### src/rtl/avalon_timer_master.sv
// Avalon-MM master for the 32-bit timer slave: turns one-cycle local commands
// (read/start/stop/clear) into single bus transfers with one response each.
module avalon_timer_master #(
  parameter logic [7:0] TIMER_ADDR   = 8'h00,
  parameter int         READ_LATENCY = 1,
  parameter int         TIMEOUT      = 255
) (
  input  logic        clk,
  input  logic        reset,
  input  logic        cmd_valid,
  input  logic [1:0]  cmd_op,
  output logic        cmd_ready,
  output logic        rsp_valid,
  output logic [31:0] rsp_data,
  output logic        rsp_err,
  output logic        busy,
  output logic [7:0]  avm_address,
  output logic        avm_write,
  output logic [31:0] avm_writedata,
  output logic        avm_read,
  input  logic [31:0] avm_readdata,
  input  logic        avm_waitrequest
);

  typedef enum logic [1:0] {IDLE, XFER, LAT, RSP} state_t;

  localparam logic [2:0]  LAT_INIT  = 3'(READ_LATENCY);
  localparam logic [15:0] STALL_MAX = 16'(TIMEOUT);

  state_t      state_q, state_d;
  logic [1:0]  op_q, op_d;
  logic [15:0] stall_q, stall_d;
  logic [2:0]  lat_q, lat_d;
  logic        cmd_ready_q, cmd_ready_d;
  logic        busy_q, busy_d;
  logic        rsp_valid_q, rsp_valid_d;
  logic [31:0] rsp_data_q, rsp_data_d;
  logic        rsp_err_q, rsp_err_d;
  logic [7:0]  addr_q, addr_d;
  logic        write_q, write_d;
  logic [31:0] wdata_q, wdata_d;
  logic        read_q, read_d;

  always_ff @(posedge clk or posedge reset) begin
    if (reset) begin
      state_q     <= IDLE;
      op_q        <= 2'd0;
      stall_q     <= 16'd0;
      lat_q       <= 3'd0;
      cmd_ready_q <= 1'b1;
      busy_q      <= 1'b0;
      rsp_valid_q <= 1'b0;
      rsp_data_q  <= 32'd0;
      rsp_err_q   <= 1'b0;
      addr_q      <= TIMER_ADDR;
      write_q     <= 1'b0;
      wdata_q     <= 32'd0;
      read_q      <= 1'b0;
    end else begin
      state_q     <= state_d;
      op_q        <= op_d;
      stall_q     <= stall_d;
      lat_q       <= lat_d;
      cmd_ready_q <= cmd_ready_d;
      busy_q      <= busy_d;
      rsp_valid_q <= rsp_valid_d;
      rsp_data_q  <= rsp_data_d;
      rsp_err_q   <= rsp_err_d;
      addr_q      <= addr_d;
      write_q     <= write_d;
      wdata_q     <= wdata_d;
      read_q      <= read_d;
    end
  end

  always_comb begin
    state_d     = state_q;
    op_d        = op_q;
    stall_d     = stall_q;
    lat_d       = lat_q;
    rsp_valid_d = 1'b0;
    rsp_data_d  = rsp_data_q;
    rsp_err_d   = rsp_err_q;
    addr_d      = TIMER_ADDR;
    write_d     = write_q;
    wdata_d     = wdata_q;
    read_d      = read_q;

    case (state_q)
      IDLE: begin
        if (cmd_valid) begin
          op_d    = cmd_op;
          stall_d = 16'd0;
          state_d = XFER;
          if (cmd_op != 2'd0) begin
            write_d = 1'b1;
            wdata_d = {30'd0, cmd_op};
          end else begin
            read_d = 1'b1;
          end
        end
      end
      XFER: begin
        if (!avm_waitrequest) begin
          write_d = 1'b0;
          read_d  = 1'b0;
          if (op_q != 2'd0) begin
            state_d     = RSP;
            rsp_valid_d = 1'b1;
            rsp_data_d  = 32'd0;
            rsp_err_d   = 1'b0;
          end else begin
            state_d = LAT;
            lat_d   = LAT_INIT;
          end
        end else if (stall_q + 16'd1 == STALL_MAX) begin
          // This stalled edge is the TIMEOUT-th one: abandon the transfer.
          stall_d     = STALL_MAX;
          write_d     = 1'b0;
          read_d      = 1'b0;
          state_d     = RSP;
          rsp_valid_d = 1'b1;
          rsp_data_d  = 32'd0;
          rsp_err_d   = 1'b1;
        end else begin
          stall_d = stall_q + 16'd1;
        end
      end
      LAT: begin
        if (lat_q == 3'd1) begin
          state_d     = RSP;
          rsp_valid_d = 1'b1;
          rsp_data_d  = avm_readdata;
          rsp_err_d   = 1'b0;
        end else begin
          lat_d = lat_q - 3'd1;
        end
      end
      RSP: begin
        state_d = IDLE;
      end
      default: begin
        state_d = IDLE;
      end
    endcase

    // Handshake outputs are registered, so they follow the state being entered.
    cmd_ready_d = (state_d == IDLE);
    busy_d      = (state_d != IDLE);
  end

  assign cmd_ready     = cmd_ready_q;
  assign busy          = busy_q;
  assign rsp_valid     = rsp_valid_q;
  assign rsp_data      = rsp_data_q;
  assign rsp_err       = rsp_err_q;
  assign avm_address   = addr_q;
  assign avm_write     = write_q;
  assign avm_writedata = wdata_q;
  assign avm_read      = read_q;

endmodule

### config.mk
export PLATFORM = ihp-sg13g2
export DESIGN_NAME = avalon_timer_master
export DESIGN_NICKNAME = d
export VERILOG_FILES = /design/src/rtl/avalon_timer_master.sv
export SDC_FILE = /design/constraint.sdc
export NUM_CORES = 1
export LEC_CHECK = 0
export ABC_AREA = 1
export BUFFER_PORTS_ARGS = -buffer_cell sg13g2_buf_2
export CAP_MARGIN = 20
export CORE_MARGIN = 25
export CORE_UTILIZATION = 49
export DETAILED_ROUTE_END_ITERATION = 12
export HOLD_SLACK_MARGIN = 0.1
export PLACE_DENSITY = 0.75
export SYNTH_ARGS = -nofsm -noshare
export SYNTH_HDL_FRONTEND = slang
export SYNTH_SLANG_ARGS = --single-unit
export TNS_END_PERCENT = 5
### constraint.sdc
create_clock -name clk -period 3.5 [get_ports clk]
set_input_delay 0.35 -clock clk [delete_from_list [all_inputs] [get_ports clk]]
set_output_delay 0.35 -clock clk [all_outputs]
set_load 0.005 [all_outputs]
* Word level (Yosys, flattened, before mapping) *
Cells that the tools add are included.

storage, ports and cells
  bits in registers = 63
  input bits = 38
  word-level logic and storage cells = 80

operators by class
  equal/unequal tests = 15
  multiplexer cells = 37
  reductions and logical operators = 14
  add/subtract/negate cells = 2

operator list
  operator               number
  $mux 32                4
  $pmux 32 s2            1
  $mux 16                3
  $pmux 16 s2            1
  $add 16x1->16 const B  1
  $eq 16x8->1 const B    1
  $ne 2x2->1 const B     8
  $reduce_and 4->1       4
  $mux 1                 15
  $reduce_bool 2->1      5
  $mux 3                 3
  $mux 2                 4
  $pmux 1 s2             4
  $pmux 2 s4             1
  $ne 3x3->1 const B     2
  $pmux 3 s2             1
  $reduce_and 3->1       2
  $eq 2x2->1 const B     2
  $logic_not 2->1        2
  $eq 3x1->1 const B     1
  $sub 3x1->3 const B    1
  $eq 2x1->1 const B     1
  $reduce_and 2->1       1

* Depth between registers and ports, before layout *
Gate-level depths: netlist of run 1.

  depth after elaboration = 6
  depth in mapped cells = 17
  gate-level depth less buffers = 16

* Worst setup path before layout of run 1 *
Ideal clock, no wire load.

  path type = flip-flop to flip-flop
  start = register stall_q[0]
  end = register rsp_data_q[10], in the netlist rsp_data[10]
  library setup time = 118 ps
  cell stages (with the launch flop) = 14
  clock period less this slack = 1600 ps
  data arrival time = 1481 ps
  setup slack = 1900 ps
  cell sequence = dfrbpq_1 nand2_1 nor2_2 nand4_1 nor3_2 nand4_1 xnor2_1 nor2_2 nand2_2 nand3_1 nand2_2 buf_8 nand2_2 nand2_2

between the ends
  word-level cells in the longest chain between the ends = 4

RTL lines
  what                        RTL line  RTL
  from (decl)                 32        logic [15:0] stall_q, stall_d;
  from (signal assigned)      62        stall_q <= stall_d;
  $add 16x1->16               116       end else if (stall_q + 16'd1 == STALL_MAX) begin
  $eq 16x8->1                 116
  $ne 3x3->1 (no line)        n/a
  $reduce_and 4->1 (no line)  n/a
  to (signal assigned)        67        rsp_data_q <= rsp_data_d;
  to (decl)                   37        logic [31:0] rsp_data_q, rsp_data_d;

No other way between the ends.
A chain may end at the register's enable or synchronous reset.

* Worst setup path after layout of run 1 *
  start = register stall_q[0]
  end = register rsp_data_q[27], in the netlist rsp_data[27]

Same word-level chain as after synthesis.

==> metrics, run 1 <==
Worst setup SP type=flop; GR Util Metal4=0%; FP Rows=28; Metal3 wire len=6130 um; reg-to-reg endpoint=rsp_data[27]$_DFFE_PP0P_; WL Metal2=5590 um; DR WL/cell=25.4 um; Mapped Area=5780 um^2; Critical path origin=stall_q[0]$_DFFE_PP0P_; max_slew headroom=86.1%; cell depth of the worst flop-to-flop path=14; Initial Util=50.6%; CP delay by family, top=simple AND/OR/NAND/NOR gates; fillers=604; die area=25200 um^2; area growth from synthesis to layout=19.3%; synthesized flop and latch total=63; number of global-route vias before repair=2734; Top Usage Layer GRT=Metal2; die height=159 um; maximum vdd ir drop=5.89 mV; P per Cell Area=365 nW/um^2; max cap viols=0; area of the multi-input gates=2060 um^2; Seq. cell area=3090 um^2; CP most frequent cell=nand2_1; Setup crit end=rsp_data[27]$_DFFE_PP0P_; multiplexer share of the synthesized area=0%; Synth warnings=1; final period utilization=63.9%; H-tree level count=4; Synth Instances=365; global-route wire length before repair=18600 um; xor/xnor share of the synthesized area=1.26%; clock-pin slew on the worst setup and hold paths=0.03 ns; gr usage total=6.57%; Seq/Total Area, Yosys=53.4%; WP data arrival=2.45 ns; worst reg-to-reg setup slack=1.26 ns; worst slew pin tran=0.349 ns; crit path buf inv count=2; final hold violation count=0; TritonRoute pass-1 iters=4; DRC Markers=0; io pins=116; setup TNS=0 ns; root buf cell=buf_4; dominant synthesized flop cell=dfrbpq_1; core area=11400 um^2; Metal3 usage=11.6%; largest family of logic cells by synthesized area=simple AND/OR/NAND/NOR gates; Synth cell types=20; Levels on crit path=14; final hold slack=0.197 ns; worst r2r src=stall_q[0]$_DFFE_PP0P_; CTS sink count=63; gpl congestion=0.568; max-fanout violation count=1; Fin Clk Skew=0.00298 ns; initial antenna violation count=0; hold crit path type=input port to flop; Die Width=159 um; routed vias=2624; Final nets=509; CP Class=flop to flop; post-route ant nets=0; Leakage=326 nW; Well Taps=0; CP max stage cell=nand4_1; simple-gate share of the synthesized area=29.9%; status=finished, violations left; RSZ-0062 raised after global routing=false; fraction of the mapped netlist area in compound gates=4.42%; Post-CTS Repair Setup Buffers=0; CTS Buf Count=17; share of cells above drive strength 1=34.5%; IO buf count=77; detailed placer's ending HPWL=9680 um; Vias/cell=5.58; crit-path cells=nand2_1, nor2_2, nand4_1, nor3_2, nand4_1, xnor2_1, nor2_2, nand2_2, nand3_1, nand2_2, buf_1, buf_1, nand2_1, nand2_1; post-synthesis area per instance=15.8 um^2; Metal4 wire len=195 um; CP endpoint kind=flop; Clock Path Buffers=2; max incr delay on CP=0.28 ns; total grt overflow=0; Final setup viols=0; CTS tree=done; CP max FO=8; failing checks=max-fanout violations; Tmin final=2.24 ns; hold buffers post-CTS=0; initial DRC count=114; Clock Latency Late Sink=0.33 ns; Max Slew Vio Count=0; Metal2 usage=15.0%; Antenna diodes=0; Worst Path Required=3.71 ns; largest net degree at the start of global routing=17; count of cells resized by post-cts repair=0; Max Freq=447 MHz; final WL=11900 um
==> state kept, by name, indices dropped and copies added (netlist names), 2 cells and up <==
register       flops
rsp_data          32
op_q               2
state_q            2
stall_q           16
lat_q              3
avm_writedata      2
==> area by class of cell <==
cell class | instances | share of cell area [%]
sequential | 63 | 44.7
inverter | 35 | 2.76
clock inverter | 1 | 0.0789
tie | 38 | 4.00
clock buffer | 17 | 5.68
multi-input combinational | 212 | 29.8
timing repair buffer | 104 | 13.0
==> metal layers <==
layer | share of wire [%] | vias up
Metal2 | 47 | 1211
Metal1 | - | 1376
Metal3 | 51 | 35
Metal5 | 0.017 | -
Metal4 | 1.6 | 2
==> layout by cell type, fill, tap and decap left out <==
| cell type | n |
|---|---|
| buf_2 | 77 |
| dfrbpq_1 | 63 |
| nand2_2 | 61 |
| tielo | 38 |
| inv_1 | 36 |
| nand2_1 | 36 |
| nand4_1 | 35 |
| buf_1 | 27 |
| nor2_1 | 18 |
| o21ai_1 | 18 |
| buf_8 | 16 |
| nand3_1 | 11 |
| a21oi_1 | 9 |
| nor3_1 | 8 |
| nor2_2 | 5 |
| xnor2_1 | 5 |
| nor3_2 | 2 |
| nand2b_1 | 2 |
| and3_1 | 1 |
| a22oi_1 | 1 |
| buf_4 | 1 |
==> cells in the mapped netlist, types with 2 or more instances <==
cell type  instances  area [um^2]
xnor2_1            5         72.6
dfrbpq_1          63         3090
buf_1             50          363
nand2_2           61          664
nand3_1           11         99.8
o21ai_1           18          163
nor3_1             8         72.6
nor2_2             5         54.4
nand4_1           35          381
nand2_1           36          261
nor3_2             2         32.7
a21oi_1            9         81.6
nor2_1            18          131
inv_1             35          191
nand2b_1           2         18.1
buf_8              3         70.8
==> metrics by stage <==
| stage | instances | power, mW | utilization (%) | worst slack [ns] | area [um^2] |
|---|---|---|---|---|---|
| 2_1_floorplan | 402 | 1.78 | - | 1.84 | 6050 |
| 3_3_place_gp | 452 | 1.97 | 56.9 | 1.40 | 6500 |
| 3_5_place_dp | 452 | 1.99 | 56.9 | 1.29 | 6500 |
| 4_1_cts | 470 | 2.53 | 60.4 | 1.28 | 6900 |
| 5_1_grt | 470 | 2.66 | 60.4 | 1.03 | 6900 |
| 6_report | 470 | 2.52 | 60.4 | 1.26 | 6900 |
==> how the worst min path moves through the flow <==
stage                             start                  endpoint  slack (ns)  cells past startpoint
2_1_floorplan  rsp_data[27]$_DFFE_PP0P_  rsp_data[27]$_DFFE_PP0P_        0.27                      2
3_3_place_gp   rsp_data[27]$_DFFE_PP0P_  rsp_data[27]$_DFFE_PP0P_        0.28                      2
3_5_place_dp   rsp_data[27]$_DFFE_PP0P_  rsp_data[27]$_DFFE_PP0P_        0.28                      2
4_1_cts                avm_readdata[27]  rsp_data[27]$_DFFE_PP0P_        0.18                      3
5_1_grt                avm_readdata[30]  rsp_data[30]$_DFFE_PP0P_        0.17                      3
6_report               avm_readdata[27]  rsp_data[27]$_DFFE_PP0P_        0.20                      3
==> where the power goes <==
group          internal [mW]  switching [mW]
clock network          0.344           0.192
registers               1.27          0.0802
logic                  0.230           0.401
total                   1.85           0.673
==> worst min-delay path, cell delays in order <==
cell and delay, ns:
buf_2 0.06, nand4_1 0.04, nand2_1 0.04
==> cell families (layout without fill, tap and decap cells) <==
kind of cell | after synthesis | after routing
XOR/XNOR | 5 | 5
flip-flops | 63 | 63
buffers and inverters | 89 | 157
AND/OR/NAND/NOR | 179 | 179
AO/OA/AOI/OAI | 28 | 28
other | 1 | 38
No activity file was read; power rests on OpenSTA's default activity.
==> run 2, diff against run 1 <==
==> constraint.sdc (replaced) <==
create_clock -name clk -period 2.3 [get_ports clk]
set_input_delay 0.23 -clock clk [delete_from_list [all_inputs] [get_ports clk]]
set_output_delay 0.23 -clock clk [all_outputs]
set_load 0.005 [all_outputs]
==> run 2 against run 1 <==
  * The run still ends with max-fanout violations unresolved
  * Final area grew 8.3%
  * Power rose by 55%
  * Die area did not move
  * Non-clock buffer count is 36 higher
  * Worst setup slack got worse by 0.98 ns
  * Core utilization is 5.0 points higher
  * Routed wire length is 9.5% higher
  * Combinational power rose by 60%
  * Sequential cell count did not move
  * Clock skew increased by 0.00079 ns
  * Critical path type unchanged
==> metrics, run 2 (synthesized netlist as in run 1, its figures left out) <==
TritonRoute pass-1 iters=4; CTS Buf Count=17; max_slew headroom=85.0%; max cap viols=0; DRC Markers=0; FP Rows=28; die area=25200 um^2; max-fanout violation count=1; Initial Util=50.6%; Core Util, Final=65.3%; max incr delay on CP=0.27 ns; Antenna diodes=0; Die Width=159 um; core area=11400 um^2; gr usage total=7.12%; crit-path cells=nand2_1, nor2_2, nand4_1, nor3_2, nand4_1, xnor2_1, nor2_2, nand2_2, nand3_1, nand2_2, buf_1, nand2_2, nand2_2; Min-Delay Path Depth=3; CP max stage cell=nand4_1; most common cell after layout, fill and taps aside=buf_2; status=finished, violations left; CP max FO=8; DR WL/cell=25.8 um; Worst Path Required=2.51 ns; Final setup viols=0; routed vias=2740; global-route wire length before repair=20000 um; failing checks=max-fanout violations; CP most frequent cell=nand2_2; initial antenna violation count=0; Tmin final=2.01 ns; H-tree level count=4; max FFs per register=32; io pins=116; final WL=13100 um; count of cells resized by post-cts repair=0; CTS sink count=63; worst reg-to-reg setup slack=0.29 ns; Top Usage Layer GRT=Metal2; Hold Path Origin=avm_waitrequest; gpl congestion=0.564; post-route ant nets=0; cell depth of the worst flop-to-flop path=13; largest net degree at the start of global routing=17; root buf cell=buf_4; maximum vdd ir drop=5.95 mV; CTS tree=done; Worst Hold End=avm_write$_DFFE_PP0P_; Clock Latency Late Sink=0.33 ns; number of global-route vias before repair=2954; WP data arrival=2.22 ns; hold buffers post-CTS=34; worst slew pin tran=0.376 ns; IO buf count=77; total grt overflow=0; Max Freq=497 MHz; Metal3 usage=12.1%; most frequent cells in the layout=buf_2 (77), dfrbpq_1 (63), nand2_2 (61); share of cells above drive strength 1=32.0%; CP Class=flop to flop; P per Cell Area=521 nW/um^2; initial DRC count=177; hold crit path type=input port to flop; RSZ-0062 raised after global routing=false; final hold violation count=0; detailed placer's ending HPWL=9700 um; die height=159 um; Critical path origin=stall_q[0]$_DFFE_PP0P_; final period utilization=87.4%; clock-pin slew on the worst setup and hold paths=0.03 ns; CP endpoint kind=flop; GR Util Metal4=0.421%; Metal2 usage=16.5%; worst r2r src=stall_q[0]$_DFFE_PP0P_; setup TNS=0 ns; Vias/cell=5.42; Post-CTS Repair Setup Buffers=0; Clock Path Buffers=2; area growth from synthesis to layout=29.2%; Worst setup SP type=flop; Max Slew Vio Count=0; reg-to-reg endpoint=rsp_data[14]$_DFFE_PP0P_; Fin Clk Skew=0.00378 ns; Leakage=302 nW; Well Taps=0; Final nets=545
-- run 2: cell count changes in the layout (fill, tap and decap cells not counted), sizes merged --
cell | previous run | this run
dlygate4sd3 | 0 | 34
buf | 121 | 123
-- run 2: worst max-delay path: cells and delay by family (launching register included) --
family / cells / cell delay, ns
and+or+nand+nor: 11 / 1.25
buffers and inverters: 1 / 0.26
DFF: 1 / 0.23
xor gates and xnor gates: 1 / 0.16
-- run 2: final cells by class --
class	count	area (um^2)
repair buffers	140	1460
clock inverters	1	5.44
fillers	554	3960
clock buffers	17	392
multi-input cells	212	2060
flip-flops and latches	63	3090
tie cells	38	276
inverters	35	191
-- run 2: worst max-delay path by stage --
| stage | cells past startpoint | end | slack (ns) |
|---|---|---|---|
| 2_1_floorplan | 13 | rsp_data[10]$_DFFE_PP0P_ | 0.70 |
| 3_3_place_gp | 13 | rsp_data[14]$_DFFE_PP0P_ | 0.44 |
| 3_5_place_dp | 13 | rsp_data[14]$_DFFE_PP0P_ | 0.31 |
| 4_1_cts | 13 | rsp_data[14]$_DFFE_PP0P_ | 0.30 |
| 5_1_grt | 13 | rsp_data[13]$_DFFE_PP0P_ | 0.06 |
| 6_report | 13 | rsp_data[14]$_DFFE_PP0P_ | 0.29 |
-- run 2: power by group --
group / switching (mW) / internal (mW)
registers: 0.123 / 1.93
clock network: 0.299 / 0.524
logic: 0.628 / 0.385
-- run 2: routing by layer --
| layer | up-vias | routed length, um |
|---|---|---|
| Metal1 | 1444 | - |
| Metal2 | 1241 | 6370 |
| Metal3 | 55 | 6360 |
| Metal4 | 0 | 327 |
| Metal5 | - | 0 |
-- run 2: per-stage QoR --
step	total power, mW	area, um^2	hold WS, ns	setup WS, ns	instances
floorplan	2.71	6050	0.273	0.700	402
global placement	3.01	6520	0.275	0.442	454
detailed placement	3.03	6520	0.279	0.313	454
CTS	3.90	7470	0.139	0.299	506
global route	4.11	7470	0.134	0.0568	506
finish	3.89	7470	0.154	0.289	506
==> run 3, diff against run 2 <==
--- a/config.mk
+++ b/config.mk
@@ -8,11 +8,11 @@
 export ABC_AREA = 1
 export BUFFER_PORTS_ARGS = -buffer_cell sg13g2_buf_2
 export CAP_MARGIN = 20
-export CORE_MARGIN = 25
-export CORE_UTILIZATION = 49
+export CORE_MARGIN = 17
+export CORE_UTILIZATION = 51
 export DETAILED_ROUTE_END_ITERATION = 12
 export HOLD_SLACK_MARGIN = 0.1
-export PLACE_DENSITY = 0.75
+export PLACE_DENSITY = 0.78
 export SYNTH_ARGS = -nofsm -noshare
 export SYNTH_HDL_FRONTEND = slang
 export SYNTH_SLANG_ARGS = --single-unit
==> run 3 against run 2 <==
  * The run still ends with max-fanout violations unresolved
  * Combinational power about the same
  * Final area up 0.15%
  * Sequential share of layout area down 0.060 points
  * Final cell count up 0.20%
  * Worst setup slack worse by 0.045 ns
  * Core utilization up 3.7 points
  * Largest power group unchanged
  * Clock-buffer cell count unchanged
  * Global-route usage up 1.6 points
  * Die area down 22%
  * Clock skew about the same
==> metrics, run 3 (synthesized netlist as in run 1, its figures left out) <==
CP max stage cell=dfrbpq_1; final hold slack=0.147 ns; Leakage=270 nW; Tmin final=2.06 ns; Core Util, Final=69.1%; post-route setup slack=0.244 ns; Well Taps=0; Max Slew Vio Count=0; IO buf count=77; total grt overflow=0; routed vias=2786; worst r2r src=stall_q[0]$_DFFE_PP0P_; gr usage total=8.69%; max FFs per register=32; Initial Util=53.4%; TritonRoute pass-1 iters=4; global-route wire length before repair=19100 um; failing checks=max-fanout violations; max incr delay on CP=0.22 ns; Levels on crit path=16; max-fanout violation count=1; Final nets=546; DP Worst Slack=0.279 ns; largest net degree at the start of global routing=17; CP max FO=8; detailed placer's ending HPWL=8940 um; Critical path origin=stall_q[0]$_DFFE_PP0P_; most frequent cells in the layout=buf_2 (79), dfrbpq_1 (63), nand2_2 (61); CP endpoint kind=flop; max cap viols=0; worst reg-to-reg setup slack=0.24 ns; WP data arrival=2.27 ns; Fin Clk Skew=0.00371 ns; CTS sink count=63; Die Width=140 um; most common cell after layout, fill and taps aside=buf_2; status=finished, violations left; final WL=12100 um; CTS Buf Count=17; CP Class=flop to flop; setup TNS=0 ns; maximum vdd ir drop=3.75 mV; CP delay by family, top=simple AND/OR/NAND/NOR gates; reg-to-reg endpoint=rsp_data[14]$_DFFE_PP0P_; max_slew headroom=86.7%; Metal4 wire len=291 um; area growth from synthesis to layout=29.4%; crit path buf inv count=2; gpl congestion=0.527; cell depth of the worst flop-to-flop path=16; Clock Latency Late Sink=0.33 ns; Metal3 wire len=5570 um; Antenna diodes=0; CP most frequent cell=nand2_2; worst slew pin tran=0.334 ns; Max Freq=486 MHz; die height=140 um; number of global-route vias before repair=2871; Clock Path Buffers=2; post-route ant nets=0; RSZ-0062 raised after global routing=false; DRC Markers=0; final period utilization=89.4%; FP Rows=27; Worst setup SP type=flop; io pins=116; Setup crit end=rsp_data[14]$_DFFE_PP0P_; CTS tree=done; WL Metal2=6240 um; root buf cell=buf_4; die area=19700 um^2; Vias/cell=5.50; clock-pin slew on the worst setup and hold paths=0.03 ns; hold crit path type=input port to flop; initial antenna violation count=0; DR WL/cell=23.9 um; Worst Path Required=2.52 ns; final hold violation count=0; share of cells above drive strength 1=32.3%; H-tree level count=4; Post-CTS Repair Setup Buffers=0; Final setup viols=0; initial DRC count=214; Min-Delay Path Depth=3; P per Cell Area=521 nW/um^2; crit-path cells=nand2_1, nor2_2, nand3_1, nor3_2, nand3_1, nor2_2, xnor2_1, nand2_1, nor2_2, nand2_2, nand3_1, nand2_2, buf_2, buf_2, nand2_2, nand2_2; core area=10800 um^2
run 3: cell types whose count changed in the layout (fill, tap and decap cells not counted), sizes merged:
cell	change
buf	+1
run 3: area by class of cell:
type	instances	area, um^2
Tie cell	38	276
Multi-Input combinational cell	212	2060
Inverter	35	191
Timing Repair Buffer	141	1480
Clock buffer	17	392
Clock inverter	1	5.44
Sequential cell	63	3090
Fill cell	480	3350
run 3: worst min-delay path, delay by kind of cell:
kind                   cells  cell delay, ns
buffers and inverters      1            0.09
AND/OR/NAND/NOR            1            0.07
AO/OA/AOI/OAI              1            0.06
run 3: worst min-delay path by stage:
stage                             start                       end  slack [ns]
3_5_place_dp    rsp_data[1]$_DFFE_PP0P_   rsp_data[1]$_DFFE_PP0P_        0.28
5_1_grt                 avm_waitrequest     avm_write$_DFFE_PP0P_        0.13
4_1_cts                 avm_waitrequest     avm_write$_DFFE_PP0P_        0.13
2_1_floorplan  rsp_data[27]$_DFFE_PP0P_  rsp_data[27]$_DFFE_PP0P_        0.27
6_report                avm_waitrequest     avm_write$_DFFE_PP0P_        0.15
3_3_place_gp   rsp_data[27]$_DFFE_PP0P_  rsp_data[27]$_DFFE_PP0P_        0.27
run 3: where the power goes:
part | switching, mW | internal (mW)
sequential | 0.127 | 1.93
combinational | 0.618 | 0.390
clock | 0.300 | 0.525
run 3: metal layers:
layer	up-vias	global-route usage, %	part of all wire [%]
Metal4	2	0.188	2.4
Metal3	62	13.8	46
Metal2	1276	21.7	52
Metal1	1446	-	-
Metal5	-	0	0.0083
run 3: what timing repair did:
action,in CTS,in global routing
hold buffers,34,0
hold endpoints to repair,36,0
resized for setup,0,0
endpoints found under the setup margin,0,0
run 3: per-stage QoR:
stage               cell area, um^2  total power, mW  instances
floorplan                      6050             2.71        402
global placement               6530             3.00        455
detailed placement             6530             3.03        455
CTS                            7480             3.89        507
global route                   7480             4.09        507
finish                         7480             3.89        507
